File: src/rtl/uart_packet_framer.sv
// uart_packet_framer
// Collects a payload from a valid/ready producer into an internal buffer, then
// emits SOF, LEN, payload[, CHK] to the UART TX stage's byte-strobe interface,
// pacing each strobe against the TX stage's buffer-full flag.
// Optional feature macro: FRAMER_CHECKSUM_EN (adds the CHK word and checksum
// accumulator; when undefined, the payload is followed directly by DONE).
`default_nettype none

module uart_packet_framer #(
  parameter int          BIT_PER_WORD = 7,
  parameter int          MAX_LEN      = 16,
  parameter int unsigned SOF_WORD     = 32'hA5,
  parameter int          STROBE_GAP   = 4
) (
  input  logic                  clk,
  input  logic                  rst_n,
  input  logic [BIT_PER_WORD:0] in_data,
  input  logic                  in_valid,
  input  logic                  in_last,
  output logic                  in_ready,
  output logic [BIT_PER_WORD:0] tx_data,
  output logic                  tx_strobe,
  input  logic                  tx_full,
  output logic                  pkt_done,
  output logic                  overflow,
  output logic                  frame_busy,
  output logic [2:0]            state_out
);

  localparam int W  = BIT_PER_WORD + 1;
  localparam int IW = (MAX_LEN > 1) ? $clog2(MAX_LEN) : 1;
  localparam int GW = $clog2(STROBE_GAP);

  localparam logic [W-1:0]  SOF_W    = W'(SOF_WORD);
  localparam logic [W-1:0]  MAX_W    = W'(MAX_LEN);
  localparam logic [GW-1:0] GAP_LAST = GW'(STROBE_GAP - 1);

  typedef enum logic [2:0] {
    IDLE     = 3'd0,
    COLLECT  = 3'd1,
    SEND_SOF = 3'd2,
    SEND_LEN = 3'd3,
    SEND_PAY = 3'd4,
    SEND_CHK = 3'd5,
    DONE     = 3'd6
  } state_e;

  state_e        state_q;
  logic [W-1:0]  count_q;
  logic [W-1:0]  count_d;
  logic [W-1:0]  rd_q;
  logic          sent_q;
  logic [GW-1:0] gap_q;
  logic [W-1:0]  tx_data_q;
  logic          tx_strobe_q;
  logic          in_ready_q;
  logic          pkt_done_q;
  logic          overflow_q;
  logic [W-1:0]  buf_q [MAX_LEN];
  logic [W-1:0]  send_word;
  logic          accept;

`ifdef FRAMER_CHECKSUM_EN
  logic [W-1:0]  chk_q;
`endif

  // A word is taken only when the registered ready is up (IDLE/COLLECT only).
  assign accept  = in_valid && in_ready_q;
  assign count_d = count_q + W'(1);

  // Payload storage; IDLE always has count_q==0, so count_q is the write slot.
  always_ff @(posedge clk) begin
    if (accept) buf_q[count_q[IW-1:0]] <= in_data;
  end

`ifdef FRAMER_CHECKSUM_EN
  // Running payload sum; cleared between packets so IDLE starts from zero.
  always_ff @(posedge clk or negedge rst_n) begin
    if (!rst_n) begin
      chk_q <= '0;
    end else if (accept) begin
      chk_q <= chk_q + in_data;
    end else if (state_q == DONE) begin
      chk_q <= '0;
    end
  end
`endif

  // Word presented to the TX stage in the current SEND_* state.
  always_comb begin
    send_word = '0;
    case (state_q)
      SEND_SOF: send_word = SOF_W;
      SEND_LEN: send_word = count_q;
      SEND_PAY: send_word = buf_q[rd_q[IW-1:0]];
`ifdef FRAMER_CHECKSUM_EN
      // LEN + payload + CHK sums to zero modulo 2^W.
      SEND_CHK: send_word = W'(0) - (count_q + chk_q);
`endif
      default:  send_word = '0;
    endcase
  end

  // Framer FSM: collection, paced strobe sequencing and all registered outputs.
  always_ff @(posedge clk or negedge rst_n) begin
    if (!rst_n) begin
      state_q     <= IDLE;
      count_q     <= '0;
      rd_q        <= '0;
      sent_q      <= 1'b0;
      gap_q       <= '0;
      tx_data_q   <= '0;
      tx_strobe_q <= 1'b0;
      in_ready_q  <= 1'b0;
      pkt_done_q  <= 1'b0;
      overflow_q  <= 1'b0;
    end else begin
      tx_strobe_q <= 1'b0;
      pkt_done_q  <= 1'b0;
      case (state_q)
        IDLE, COLLECT: begin
          in_ready_q <= 1'b1;
          if (accept) begin
            count_q <= count_d;
            if (in_last || (count_d == MAX_W)) begin
              state_q    <= SEND_SOF;
              in_ready_q <= 1'b0;
              // Buffer filled without seeing the end of the payload.
              if (!in_last) overflow_q <= 1'b1;
            end else begin
              state_q <= COLLECT;
            end
          end
        end

        SEND_SOF, SEND_LEN, SEND_PAY, SEND_CHK: begin
          if (!sent_q) begin
            // tx_full is only consulted before launching a strobe.
            if (!tx_full) begin
              tx_data_q   <= send_word;
              tx_strobe_q <= 1'b1;
              sent_q      <= 1'b1;
              gap_q       <= GW'(1);
            end
          end else if (gap_q == GAP_LAST) begin
            // Gap elapsed: the next state may strobe on the following edge.
            sent_q <= 1'b0;
            gap_q  <= '0;
            case (state_q)
              SEND_SOF: state_q <= SEND_LEN;
              SEND_LEN: begin
                state_q <= SEND_PAY;
                rd_q    <= '0;
              end
              SEND_PAY: begin
                if (rd_q == (count_q - W'(1))) begin
                  rd_q <= '0;
`ifdef FRAMER_CHECKSUM_EN
                  state_q <= SEND_CHK;
`else
                  state_q    <= DONE;
                  pkt_done_q <= 1'b1;
`endif
                end else begin
                  rd_q <= rd_q + W'(1);
                end
              end
              default: begin
                state_q    <= DONE;
                pkt_done_q <= 1'b1;
              end
            endcase
          end else begin
            gap_q <= gap_q + GW'(1);
          end
        end

        DONE: begin
          state_q    <= IDLE;
          count_q    <= '0;
          in_ready_q <= 1'b1;
        end

        default: begin
          state_q    <= IDLE;
          in_ready_q <= 1'b0;
        end
      endcase
    end
  end

  assign in_ready   = in_ready_q;
  assign tx_data    = tx_data_q;
  assign tx_strobe  = tx_strobe_q;
  assign pkt_done   = pkt_done_q;
  assign overflow   = overflow_q;
  assign frame_busy = (state_q != IDLE);
  assign state_out  = state_q;

endmodule

`default_nettype wire

File: config.mk
export PLATFORM = ihp-sg13g2
export DESIGN_NAME = uart_packet_framer
export DESIGN_NICKNAME = d
export VERILOG_FILES = /design/src/rtl/uart_packet_framer.sv
export SDC_FILE = /design/constraint.sdc
export NUM_CORES = 1
export LEC_CHECK = 0
export BUFFER_PORTS_ARGS = -buffer_cell sg13g2_buf_2
export CORE_MARGIN = 17
export CORE_UTILIZATION = 30
export CTS_CLUSTER_DIAMETER = 50
export CTS_CLUSTER_SIZE = 4
export DETAILED_ROUTE_END_ITERATION = 16
export GPL_ROUTABILITY_DRIVEN = 0
export MAX_ROUTING_LAYER = Metal4
export PLACE_DENSITY = 0.52
export SETUP_SLACK_MARGIN = 0.05
export SLEW_MARGIN = 15
export SYNTH_ARGS = -nofsm -noshare
export SYNTH_HDL_FRONTEND = slang
export SYNTH_SLANG_ARGS = --single-unit
File: constraint.sdc
create_clock -name clk -period 1.8 [get_ports clk]
set_clock_uncertainty 0.15 [all_clocks]
set_input_delay 0.09 -clock clk [delete_from_list [all_inputs] [get_ports clk]]
set_output_delay 0.09 -clock clk [all_outputs]
set_load 0.02 [all_outputs]
== Word-level counts from Yosys, hierarchy flattened ==
Memory sizes are Yosys's and may differ from the RTL's.
Cells that the tools add are included.
W data, S select, Z words.
Operators by class
  add/sub/neg operators: 4
  eq/ne operators: 14
  muxes and demuxes: 30
  bitwise logic cells: 3
  reduce and logical (&&, ||, !) cells: 15
Operators by type and width (count)
  $pmux W8 S2: 2
  $pmux W8 S3: 1
  $add A8 B1 Y8 const B: 2
  $mux W8: 2
  $mux W1: 13
  $mux W3: 4
  $reduce_and A4 Y1: 3
  $eq A3 B3 Y1 const B: 3
  $pmux W3 S3: 1
  $eq A8 B5 Y1 const B: 1
  $eq A8 B8 Y1: 1
  $mux W2: 4
  $sub A8 B1 Y8 const B: 1
  $eq A3 B2 Y1 const B: 2
  $ne A2 B2 Y1 const B: 3
  $pmux W3 S2: 1
  $reduce_and A2 Y1: 2
  $reduce_bool A2 Y1: 2
  $reduce_or A2 Y1: 2
  $reduce_or A4 Y1: 1
  $eq A3 B1 Y1 const B: 1
  $logic_not A3 Y1: 1
  $ne A3 B3 Y1 const B: 1
  $not A1 Y1: 3
  other kinds (9): 9
Word-level totals
  flip-flop bits (word level): 34
  RAM bits: 128
  bits of input ports: 13
  logic and storage cells: 77
  memories: 1
Memories
  buf_q: depth 16, width 8, rd ports 1, clocked after memory_dff 0, write ports 1, line 59  | logic [W-1:0] buf_q [MAX_LEN];

== Logic depth before layout (Yosys ltp) ==
Gate-level depths: netlist of the first run.
  word-level depth: 7
  mapped depth: 8
  mapped depth without buffers: 6

== Worst setup path before layout of the first run ==
OpenSTA, ideal clock, no wires.
  kind: register to register
  start: reg count_q[1]
  end: reg rd_q[4]
  library setup time: 0.135 ns
  arrival time: 1.147 ns
  slack: 0.368 ns
  cell stages (with the launch flop): 8
  period minus slack after synthesis: 1.432 ns
  cell sequence: dfrbpq_1 > buf_8 > or4_1 > or3_1 > xnor2_1 > a221oi_1 > nor3_2 > nor4_2
On the way
  cells in the longest elaborated chain, start to end: 4
Ends and longest elaborated chain
  start: declaration: line 49  | logic [W-1:0] count_q;
  start signal: assignment: line 124  | count_q <= count_d;
  $sub A8 B1 Y8: line 156  | if (rd_q == (count_q - W'(1))) begin
  $eq A8 B8 Y1: line 156
  $mux W8: line 156
  $pmux W8 S2: line 149  | case (state_q)
  end signal: assignment: line 165  | rd_q <= rd_q + W'(1);
  end: declaration: line 51  | logic [W-1:0] rd_q;
No other way between the ends.
A chain may end at the register's enable or synchronous reset.

== Final worst setup path of the first run ==
  start: reg count_q[1]
  end: reg state_q[1], in the netlist state_out[1]
On the way
  cells in the longest elaborated chain, start to end: 6
  elaborated cells on any way between the ends: 10
  those cells by class: 2 x add/sub; 3 x eq/ne; 3 x mux; 2 x reduce/logical
Ends and longest elaborated chain
  $add A8 B1 Y8: line 69  | assign count_d = count_q + W'(1);
  $eq A8 B5 Y1: line 125  | if (in_last || (count_d == MAX_W)) begin
  $logic_or A1 B1 Y1: line 125
  $mux W2: line 125
  $mux W3: line 123  | if (accept) begin
  $pmux W3 S2: line 120  | case (state_q)
  end signal: assignment: line 126  | state_q <= SEND_SOF;
  end signal: assignment: line 131  | state_q <= COLLECT;
  end signal: assignment: line 150  | SEND_SOF: state_q <= SEND_LEN;
  end: declaration: line 48  | state_e state_q;
Several ways; a longest one is shown, not always the timed one. The select of a mux whose other input is x is not followed.

==> results of run 1 <==
## how the worst max path moves through the flow
stage	from	to	slack (ns)
after floorplan	count_q[1]$_DFFE_PN0P_	rd_q[4]$_DFFE_PN0P_	0.37
after global placement	count_q[3]$_DFFE_PN0P_	state_out[1]$_DFFE_PN0P_	0.22
after detailed placement	count_q[2]$_DFFE_PN0P_	buf_q[6][2]$_DFFE_PP_	0.25
after CTS	count_q[2]$_DFFE_PN0P_	buf_q[6][2]$_DFFE_PP_	0.23
after global routing	count_q[0]$_DFFE_PN0P_	buf_q[3][5]$_DFFE_PP_	0.09
final	count_q[1]$_DFFE_PN0P_	state_out[1]$_DFFE_PN0P_	0.23
## routing by layer
| metal | wire, um | share of wire | GRT usage |
|---|---|---|---|
| Metal5 | 0 | 0 | - |
| Metal2 | 13120 | 0.51 | 0.1234 |
| Metal4 | 101 | 0.0039 | 0 |
| Metal3 | 12640 | 0.49 | 0.09746 |
## per-stage QoR
| stage | cell area (um^2) | utilization | worst slack, ns | power (mW) | hold slack, ns |
|---|---|---|---|---|---|
| final | 17530 | 0.3717 | 0.2273 | 13.45 | 0.1316 |
| after global routing | 17530 | 0.3717 | 0.09296 | 14.05 | 0.1416 |
| after detailed placement | 15820 | 0.3354 | 0.2493 | 9.669 | 0.1246 |
| after floorplan | 15330 | - | 0.3677 | 8.921 | 0.03701 |
| after global placement | 15820 | 0.3354 | 0.2245 | 9.665 | 0.1231 |
| after CTS | 17530 | 0.3717 | 0.2286 | 13.55 | 0.1316 |
## critical path: cells and delay by family (launching register included)
family          cells  cell delay (ns)
compound gates      3             0.55
simple gates        2             0.41
flops               1             0.25
xor+xnor            1             0.10
## logic make-up (layout without fill, tap and decap cells)
kind of cell	after synthesis	in the layout	synth area share
and+or+nand+nor	142	142	0.09040
muxes	169	169	0.2626
DFF	162	162	0.5507
buffers and inverters	74	182	0.04117
AOI/OAI and AO/OA	51	51	0.03449
other	1	128	0.0005036
xor gates and xnor gates	20	20	0.02014
## synth_stat cells (all sizes together) (10+ instances only)
library cell,number,area [um^2]
nand2b,17,159.7
dfrbpq,162,7936
nand2,28,203.2
buf,64,538.9
inv,10,54.43
nor2,25,181.4
nand3,15,136.1
a21oi,15,136.1
mux4,36,1372
xnor2,13,188.7
mux2,133,2413
o21ai,26,235.9
nor3,13,125.2
## power groups by stage
stage          logic [mW]  clock network (mW)  registers, mW
6_report             2.62                3.84           6.99
2_1_floorplan        2.02                   0           6.90
4_1_cts              2.66                3.89           7.01
5_1_grt              2.90                4.05           7.10
3_5_place_dp         2.62                   0           7.05
3_3_place_gp         2.60                   0           7.06
## cell type report
class,instances,area share
Timing Repair Buffer,121,0.06956
Clock buffer,49,0.08581
Tie cell,128,0.05300
Sequential cell,162,0.4527
Multi-Input combinational cell,382,0.3352
Clock inverter,2,0.0006211
Inverter,10,0.003105
## sequential cells by signal, indices dropped and copies added (netlist names)
name       cells
gap_q          2
tx_data        8
count_q        8
overflow       1
in_ready       1
pkt_done       1
state_out      3
sent_q         1
tx_strobe      1
rd_q           8
buf_q        128
==> run_results.csv, run 1 <==
group,metric,value,unit
timing,setup_viol,0,
synthesis,netlist_area,14410,um^2
clock_tree,cts.repair.resized,0,
clock_tree,cts_setup_buffers,0,
synthesis,avgSynthCellArea,23.28,um^2
setup_path,path_max_fanout,8,
final_layout,antenna_cells,0,
detailed_routing,dr.pass1.iters,4,
detailed_routing,wl,25.86,mm
final_layout,final_common_cell,"dfrbpq_1",
floorplan,coreArea,47160,um^2
detailed_routing,ant_nets,0,
power,p_sw_frac,0.2110,
detailed_routing,vias,5047,
final_layout,fill_cells,2874,
timing,min_period,1.573,ns
synthesis,ys_seq_elements,162,
timing,timing.final.crit_share,0.8737,
global_routing,grt_max_degree,17,
setup_path,worstSetupEndpointType,"flop",
detailed_routing,drtIter0Drc,188,
final_layout,final_nets,867,
clock_tree,cts_sinks,162,
clock_tree,cts_tree,"built",
place,port_buffers,28,
final_layout,regArea,7936,um^2
floorplan,tap_cells,0,
clock_tree,clockBufferDepth,3,
setup_path,worstPathArrival,1.67,ns
power,power.leakage,1967,nW
floorplan,dieArea,64100,um^2
floorplan,die_h,253.2,um
synthesis,ys_types,35,
final_layout,fin_cells,854,
power,power_switching,2.838,mW
floorplan,rows,57,
timing,grt_setup_unrepaired,"false",
power,internal_power,10.61,mW
synthesis,yosys_warnings,1,
hold_path,holdPathStages,1,
clock_tree,clkLatencyLatePin,0.37,ns
place,dp_cells,791,
detailed_routing,viasPerCell,5.910,
power,ir_drop,0.02998,V
place,hpwl,19.04,mm
power,powerDensity,767.2,nW/um^2
synthesis,synthCells,619,
synthesis,synthFlopType,"dfrbpq_1",
status,status,"finished with violations",
setup_path,r2r_end,"state_out[1]$_DFFE_PN0P_",
synthesis,seq_area_frac_synth,0.5507,
setup_path,crit_path_max_incr_delay,0.25,ns
power,power_frac_seq,0.520,
hold_path,hold_path_end,"overflow$_DFFE_PN0P_",
detailed_routing,wire_per_inst,30.28,um
clock_tree,h-tree-depth,5,
global_routing,antenna_found_initial,0,
setup_path,worstPathCellList,"or4_1 > or3_1 > xnor2_1 > a221oi_1 > o21ai_1 > a21o_1",
global_routing,track_usage,0.07565,
power,p_clk_frac,0.285,
setup_path,r2r_cells,6,
setup_path,r2r-start,"count_q[1]$_DFFE_PN0P_",
floorplan,io_pins,29,
timing,slew_viol_final,0,
setup_path,setup.worst_path.class,"flop to flop",
run,drv_cap,0,
timing,worstMarginPinSlew,0.3237,ns
final_layout,drive_gt1_frac,0.1230,
clock_tree,cts_root_buffer,"buf_8",
clock_tree,numCtsBuffers,49,
timing,fmax,635.8,MHz
timing,hold_viol_final,0,
clock_tree,ctsHoldBuffers,12,
clock_tree,clk_pin_slew_worst_paths,0.03,ns
setup_path,crit_required,1.90,ns
timing,slew_headroom,0.8709,
final_layout,multi_input_area,5875,um^2
hold_path,holdCritPathClass,"flop to flop",
global_routing,grt_pass1_vias,5619,
timing,tns,0,ns
final_layout,syn2layout_area_growth,21.63,%
global_routing,overflow,0,
setup_path,start_kind,"flop",
setup_path,reg2reg_slack,0.23,ns
detailed_routing,drcViolationCount,0,
status,violations,"fanout limit",
hold_path,worstHoldStart,"overflow$_DFFE_PN0P_",
timing,drv_fanout,1,
final_layout,final_cell_mix,"dfrbpq_1 (162), mux2_1 (133), tiehi (128)",
setup_path,critPathSlowestCell,"dfrbpq_1",
floorplan,initial_core_util,0.3056,
global_routing,grt_pass1_wl,39.78,mm
floorplan,die_w,253.2,um
power,power.share.combinational,0.195,
Power figures use the tool's default switching activity.
==> inputs of run 2 (changes only) <==
==> constraint.sdc (replaced) <==
create_clock -name clk -period 1.8 [get_ports clk]
set_clock_uncertainty 0.15 [all_clocks]
set_input_delay 0.27 -clock clk [delete_from_list [all_inputs] [get_ports clk]]
set_output_delay 0.27 -clock clk [all_outputs]
set_load 0.02 [all_outputs]
==> run_results.csv, run 2 (synthesized netlist as in run 1, its figures left out) <==
group,metric,value,unit
final_layout,final_cell_mix,"dfrbpq_1 (162), mux2_1 (133), tiehi (128)",
setup_path,r2r-start,"count_q[0]$_DFFE_PN0P_",
final_layout,largest_register_ffs,128,
setup_path,critPathTopFamily,"simple AND/OR/NAND/NOR gates",
floorplan,coreArea,47160,um^2
clock_tree,clk_pin_slew_worst_paths,0.03,ns
timing,grt_setup_unrepaired,"false",
floorplan,dieArea,64100,um^2
setup_path,worstSetupPathDepth,7,
timing,setup_viol,0,
place,hpwl,18.81,mm
floorplan,rows,57,
setup_path,crit_required,1.89,ns
setup_path,crit_path_start,"count_q[0]$_DFFE_PN0P_",
detailed_routing,drtIter0Drc,171,
floorplan,initial_core_util,0.3056,
setup_path,worstPathArrival,1.70,ns
timing,fin_hold_ws,0.01497,ns
setup_path,r2r_cells,7,
status,violations,"fanout limit",
setup_path,crit_path_max_incr_delay,0.25,ns
timing,timing.final.crit_share,0.8940,
place,place_area,15710,um^2
setup_path,worstPathCellList,"buf_1 > nor4_1 > xnor2_1 > a221oi_1 > or3_1 > nor3_2 > nor3_1",
clock_tree,cts_setup_buffers,0,
floorplan,tap_cells,0,
timing,min_period,1.609,ns
final_layout,final_common_cell,"dfrbpq_1",
global_routing,grt_max_degree,17,
timing,drv_fanout,1,
detailed_routing,wl,26.28,mm
global_routing,antenna_found_initial,0,
detailed_routing,dr.pass1.iters,4,
run,drv_cap,0,
power,ir_drop,0.01160,V
clock_tree,cts_sinks,162,
global_routing,grt_pass1_wl,39.64,mm
final_layout,final_nets,864,
place,place_ws,0.1641,ns
clock_tree,h-tree-depth,5,
hold_path,holdCritPathClass,"input port to flop",
place,port_buffers,28,
clock_tree,numCtsBuffers,49,
floorplan,io_pins,29,
final_layout,antenna_cells,0,
global_routing,track_usage,0.07665,
global_routing,overflow,0,
clock_tree,cts_root_buffer,"buf_8",
floorplan,die_w,253.2,um
setup_path,setup.worst_path.class,"flop to flop",
detailed_routing,ant_nets,0,
status,status,"finished with violations",
detailed_routing,viasPerCell,5.937,
setup_path,path_max_fanout,7,
setup_path,endpoint,"rd_q[5]$_DFFE_PN0P_",
power,power.leakage,1971,nW
setup_path,r2r_end,"rd_q[5]$_DFFE_PN0P_",
detailed_routing,wl_metal3,12.65,mm
final_layout,syn2layout_area_growth,20.67,%
clock_tree,cts_tree,"built",
timing,fmax,621.4,MHz
timing,tns,0,ns
detailed_routing,drcViolationCount,0,
hold_path,holdPathStages,2,
detailed_routing,routed-wl-metal4,296,um
timing,hold_viol_final,0,
setup_path,critical_path_buf_inv_count,1,
power,powerDensity,772.2,nW/um^2
setup_path,start_kind,"flop",
final_layout,design_area,17390,um^2
clock_tree,clockBufferDepth,3,
clock_tree,cts.repair.resized,0,
timing,setup_ws,0.1907,ns
detailed_routing,wl_metal2,13.32,mm
floorplan,die_h,253.2,um
detailed_routing,vias,5052,
setup_path,critPathSlowestCell,"nor4_1",
power,power,13.43,mW
timing,slew_headroom,0.8906,
setup_path,reg2reg_slack,0.19,ns
clock_tree,clkLatencyLatePin,0.37,ns
detailed_routing,highest_layer,"Metal4",
timing,worstMarginPinSlew,0.2744,ns
global_routing,grt_pass1_vias,5487,
detailed_routing,wire_per_inst,30.88,um
timing,slew_viol_final,0,
final_layout,drive_gt1_frac,0.1257,
setup_path,worstSetupEndpointType,"flop",
## run 2: cell types whose count changed in the layout (fill, tap and decap cells not counted), sizes merged
cell,change
buf,-1
dlygate4sd3,-2
## run 2: how the worst min path moves through the flow
| stage | startpoint | endpoint | slack (ns) |
|---|---|---|---|
| after detailed placement | overflow$_DFFE_PN0P_ | overflow$_DFFE_PN0P_ | 0.13 |
| after CTS | in_data[3] | buf_q[5][3]$_DFFE_PP_ | 0.002 |
| after global routing | in_data[3] | buf_q[5][3]$_DFFE_PP_ | 0.002 |
| final | in_data[3] | buf_q[5][3]$_DFFE_PP_ | 0.01 |
| after global placement | overflow$_DFFE_PN0P_ | overflow$_DFFE_PN0P_ | 0.12 |
| after floorplan | gap_q[0]$_DFFE_PN0P_ | gap_q[0]$_DFFE_PN0P_ | 0.14 |
## run 2: stage by stage
stage	instances	util
2_1_floorplan	746	-
3_3_place_gp	790	0.3332
3_5_place_dp	790	0.3332
4_1_cts	851	0.3688
5_1_grt	851	0.3688
6_report	851	0.3688
## run 2: repair_timing
action | in CTS | in global routing
setup endpoints to repair | 0 | 1
hold buffers | 10 | 0
endpoints found under the hold margin | 30 | 0
## run 2: final cells by class
| cell class | count | area, um^2 |
|---|---|---|
| repair buffers | 118 | 1081 |
| multi-input cells | 382 | 5875 |
| flip-flops and latches | 162 | 7936 |
| inverters | 10 | 54.43 |
| tie cells | 128 | 929.0 |
| fillers | 2871 | 29770 |
| clock buffers | 49 | 1504 |
| clock inverters | 2 | 10.89 |
## run 2: metal layers
layer	track usage	up-vias
Metal1	-	2707
Metal4	0	0
Metal3	0.09536	48
Metal5	-	-
Metal2	0.1294	2297
## run 2: power by group
part	total (mW)	internal [mW]	switching, mW
Sequential	6.98	6.53	0.449
Combinational	2.62	1.44	1.18
Clock	3.83	2.64	1.20
==> inputs of run 3 (changes only) <==
==> constraint.sdc (replaced) <==
create_clock -name clk -period 1.8 [get_ports clk]
set_clock_uncertainty 0.15 [all_clocks]
set_input_delay 0.36 -clock clk [delete_from_list [all_inputs] [get_ports clk]]
set_output_delay 0.36 -clock clk [all_outputs]
set_load 0.02 [all_outputs]
==> run_results.csv, run 3 (synthesized netlist as in run 1, its figures left out) <==
group,metric,value,unit
status,status,"finished with violations",
status,violations,"fanout limit",
detailed_routing,vias,5019,
final_layout,antenna_cells,0,
floorplan,coreArea,47160,um^2
clock_tree,clkLatencyLatePin,0.37,ns
timing,fmax,617.9,MHz
clock_tree,clockBufferDepth,3,
clock_tree,cts_sinks,162,
setup_path,setup.worst_path.class,"flop to flop",
timing,grt_setup_unrepaired,"false",
final_layout,final_common_cell,"dfrbpq_1",
place,port_buffers,28,
timing,slew_viol_final,0,
detailed_routing,routed-wl-metal4,330,um
final_layout,final_nets,855,
final_layout,drive_gt1_frac,0.1306,
final_layout,final_cell_mix,"dfrbpq_1 (162), mux2_1 (133), tiehi (128)",
global_routing,grt_max_degree,17,
timing,hold_viol_final,0,
clock_tree,numCtsBuffers,49,
global_routing,grt_pass1_wl,40.24,mm
setup_path,path_max_fanout,8,
setup_path,start_kind,"flop",
detailed_routing,wl_metal2,12.84,mm
floorplan,rows,57,
final_layout,largest_register_ffs,128,
timing,worstMarginPinSlew,0.3079,ns
detailed_routing,wl,26.19,mm
floorplan,die_h,253.2,um
timing,slew_headroom,0.8772,
setup_path,r2r_cells,5,
timing,drv_fanout,1,
timing,min_period,1.618,ns
floorplan,tap_cells,0,
place,place_ws,0.1489,ns
global_routing,antenna_found_initial,0,
clock_tree,clk_pin_slew_worst_paths,0.03,ns
detailed_routing,wl_metal3,13.02,mm
power,power.leakage,1977,nW
detailed_routing,ant_nets,0,
clock_tree,cts_root_buffer,"buf_8",
global_routing,track_usage,0.07709,
timing,tns,0,ns
timing,timing.final.crit_share,0.8991,
floorplan,io_pins,29,
place,hpwl,18.90,mm
detailed_routing,viasPerCell,5.961,
global_routing,overflow,0,
global_routing,grt_pass1_vias,5738,
hold_path,holdPathStages,2,
detailed_routing,wire_per_inst,31.11,um
final_layout,fill_cells,2893,
power,ir_drop,0.006497,V
final_layout,multi_input_area,5879,um^2
detailed_routing,drcViolationCount,0,
final_layout,syn2layout_area_growth,19.74,%
detailed_routing,drtIter0Drc,174,
timing,fin_hold_ws,0.05813,ns
power,powerDensity,778.7,nW/um^2
final_layout,regArea,7936,um^2
floorplan,dieArea,64100,um^2
floorplan,initial_core_util,0.3056,
clock_tree,cts_tree,"built",
setup_path,crit_required,1.90,ns
run,drv_cap,0,
setup_path,worstSetupEndpointType,"flop",
clock_tree,h-tree-depth,5,
detailed_routing,dr.pass1.iters,4,
setup_path,worstPathArrival,1.72,ns
timing,setup_viol,0,
hold_path,holdCritPathClass,"input port to flop",
floorplan,die_w,253.2,um
timing,setup_ws,0.1816,ns
## run 3: routing by layer
layer,track usage,part of all wire,vias to the layer above
Metal4,0,0.013,0
Metal2,0.1234,0.49,2288
Metal1,-,-,2696
Metal3,0.1011,0.50,35
Metal5,-,0,-
## run 3: path summary, 6_finish.rpt
kind | from | endpoint | slack [ns]
worst max-delay path | count_q[0]$_DFFE_PN0P_ | buf_q[14][3]$_DFFE_PP_ | 0.18
worst min-delay path | in_data[0] | buf_q[13][0]$_DFFE_PP_ | 0.06
worst max register to register | count_q[0]$_DFFE_PN0P_ | buf_q[14][3]$_DFFE_PP_ | 0.18
worst min register to register | overflow$_DFFE_PN0P_ | overflow$_DFFE_PN0P_ | 0.13
max in group asynchronous | rst_n | tx_data[6]$_DFFE_PN0P_ | 1.11
min in group asynchronous | rst_n | state_out[1]$_DFFE_PN0P_ | 0.08
## run 3: what timing repair did
action,in CTS,in global routing
hold buffers,0,0
resized for setup,0,3
setup buffers,0,0
endpoints found under the setup margin,0,14
## run 3: layout make-up
| type | instances | area share |
|---|---|---|
| flip-flops and latches | 162 | 0.4599 |
| tie cells | 128 | 0.05383 |
| clock inverters | 2 | 0.0006308 |
| multi-input cells | 382 | 0.3407 |
| clock buffers | 49 | 0.08716 |
| repair buffers | 109 | 0.05467 |
| inverters | 10 | 0.003154 |
## run 3: metrics by stage
| stage | power, mW | area (um^2) | util | instances |
|---|---|---|---|---|
| final | 13.44 | 17260 | 0.3659 | 842 |
| after CTS | 13.54 | 17250 | 0.3658 | 842 |
| after global routing | 14.05 | 17260 | 0.3659 | 842 |
| after floorplan | 8.921 | 15330 | - | 746 |
| after detailed placement | 9.643 | 15730 | 0.3336 | 791 |
| after global placement | 9.645 | 15730 | 0.3336 | 791 |
## run 3: worst max-delay path, cell delays in order (launching register included)
cell and delay [ns]:
dfrbpq_1 0.24, inv_1 0.15, nand4_1 0.28, nor2_1 0.21, buf_1 0.26, mux2_1 0.21
## run 3: where the power goes
part	internal (mW)	switching, mW
registers	6.53	0.454
logic	1.43	1.17
clock network	2.64	1.22
total	10.6	2.84
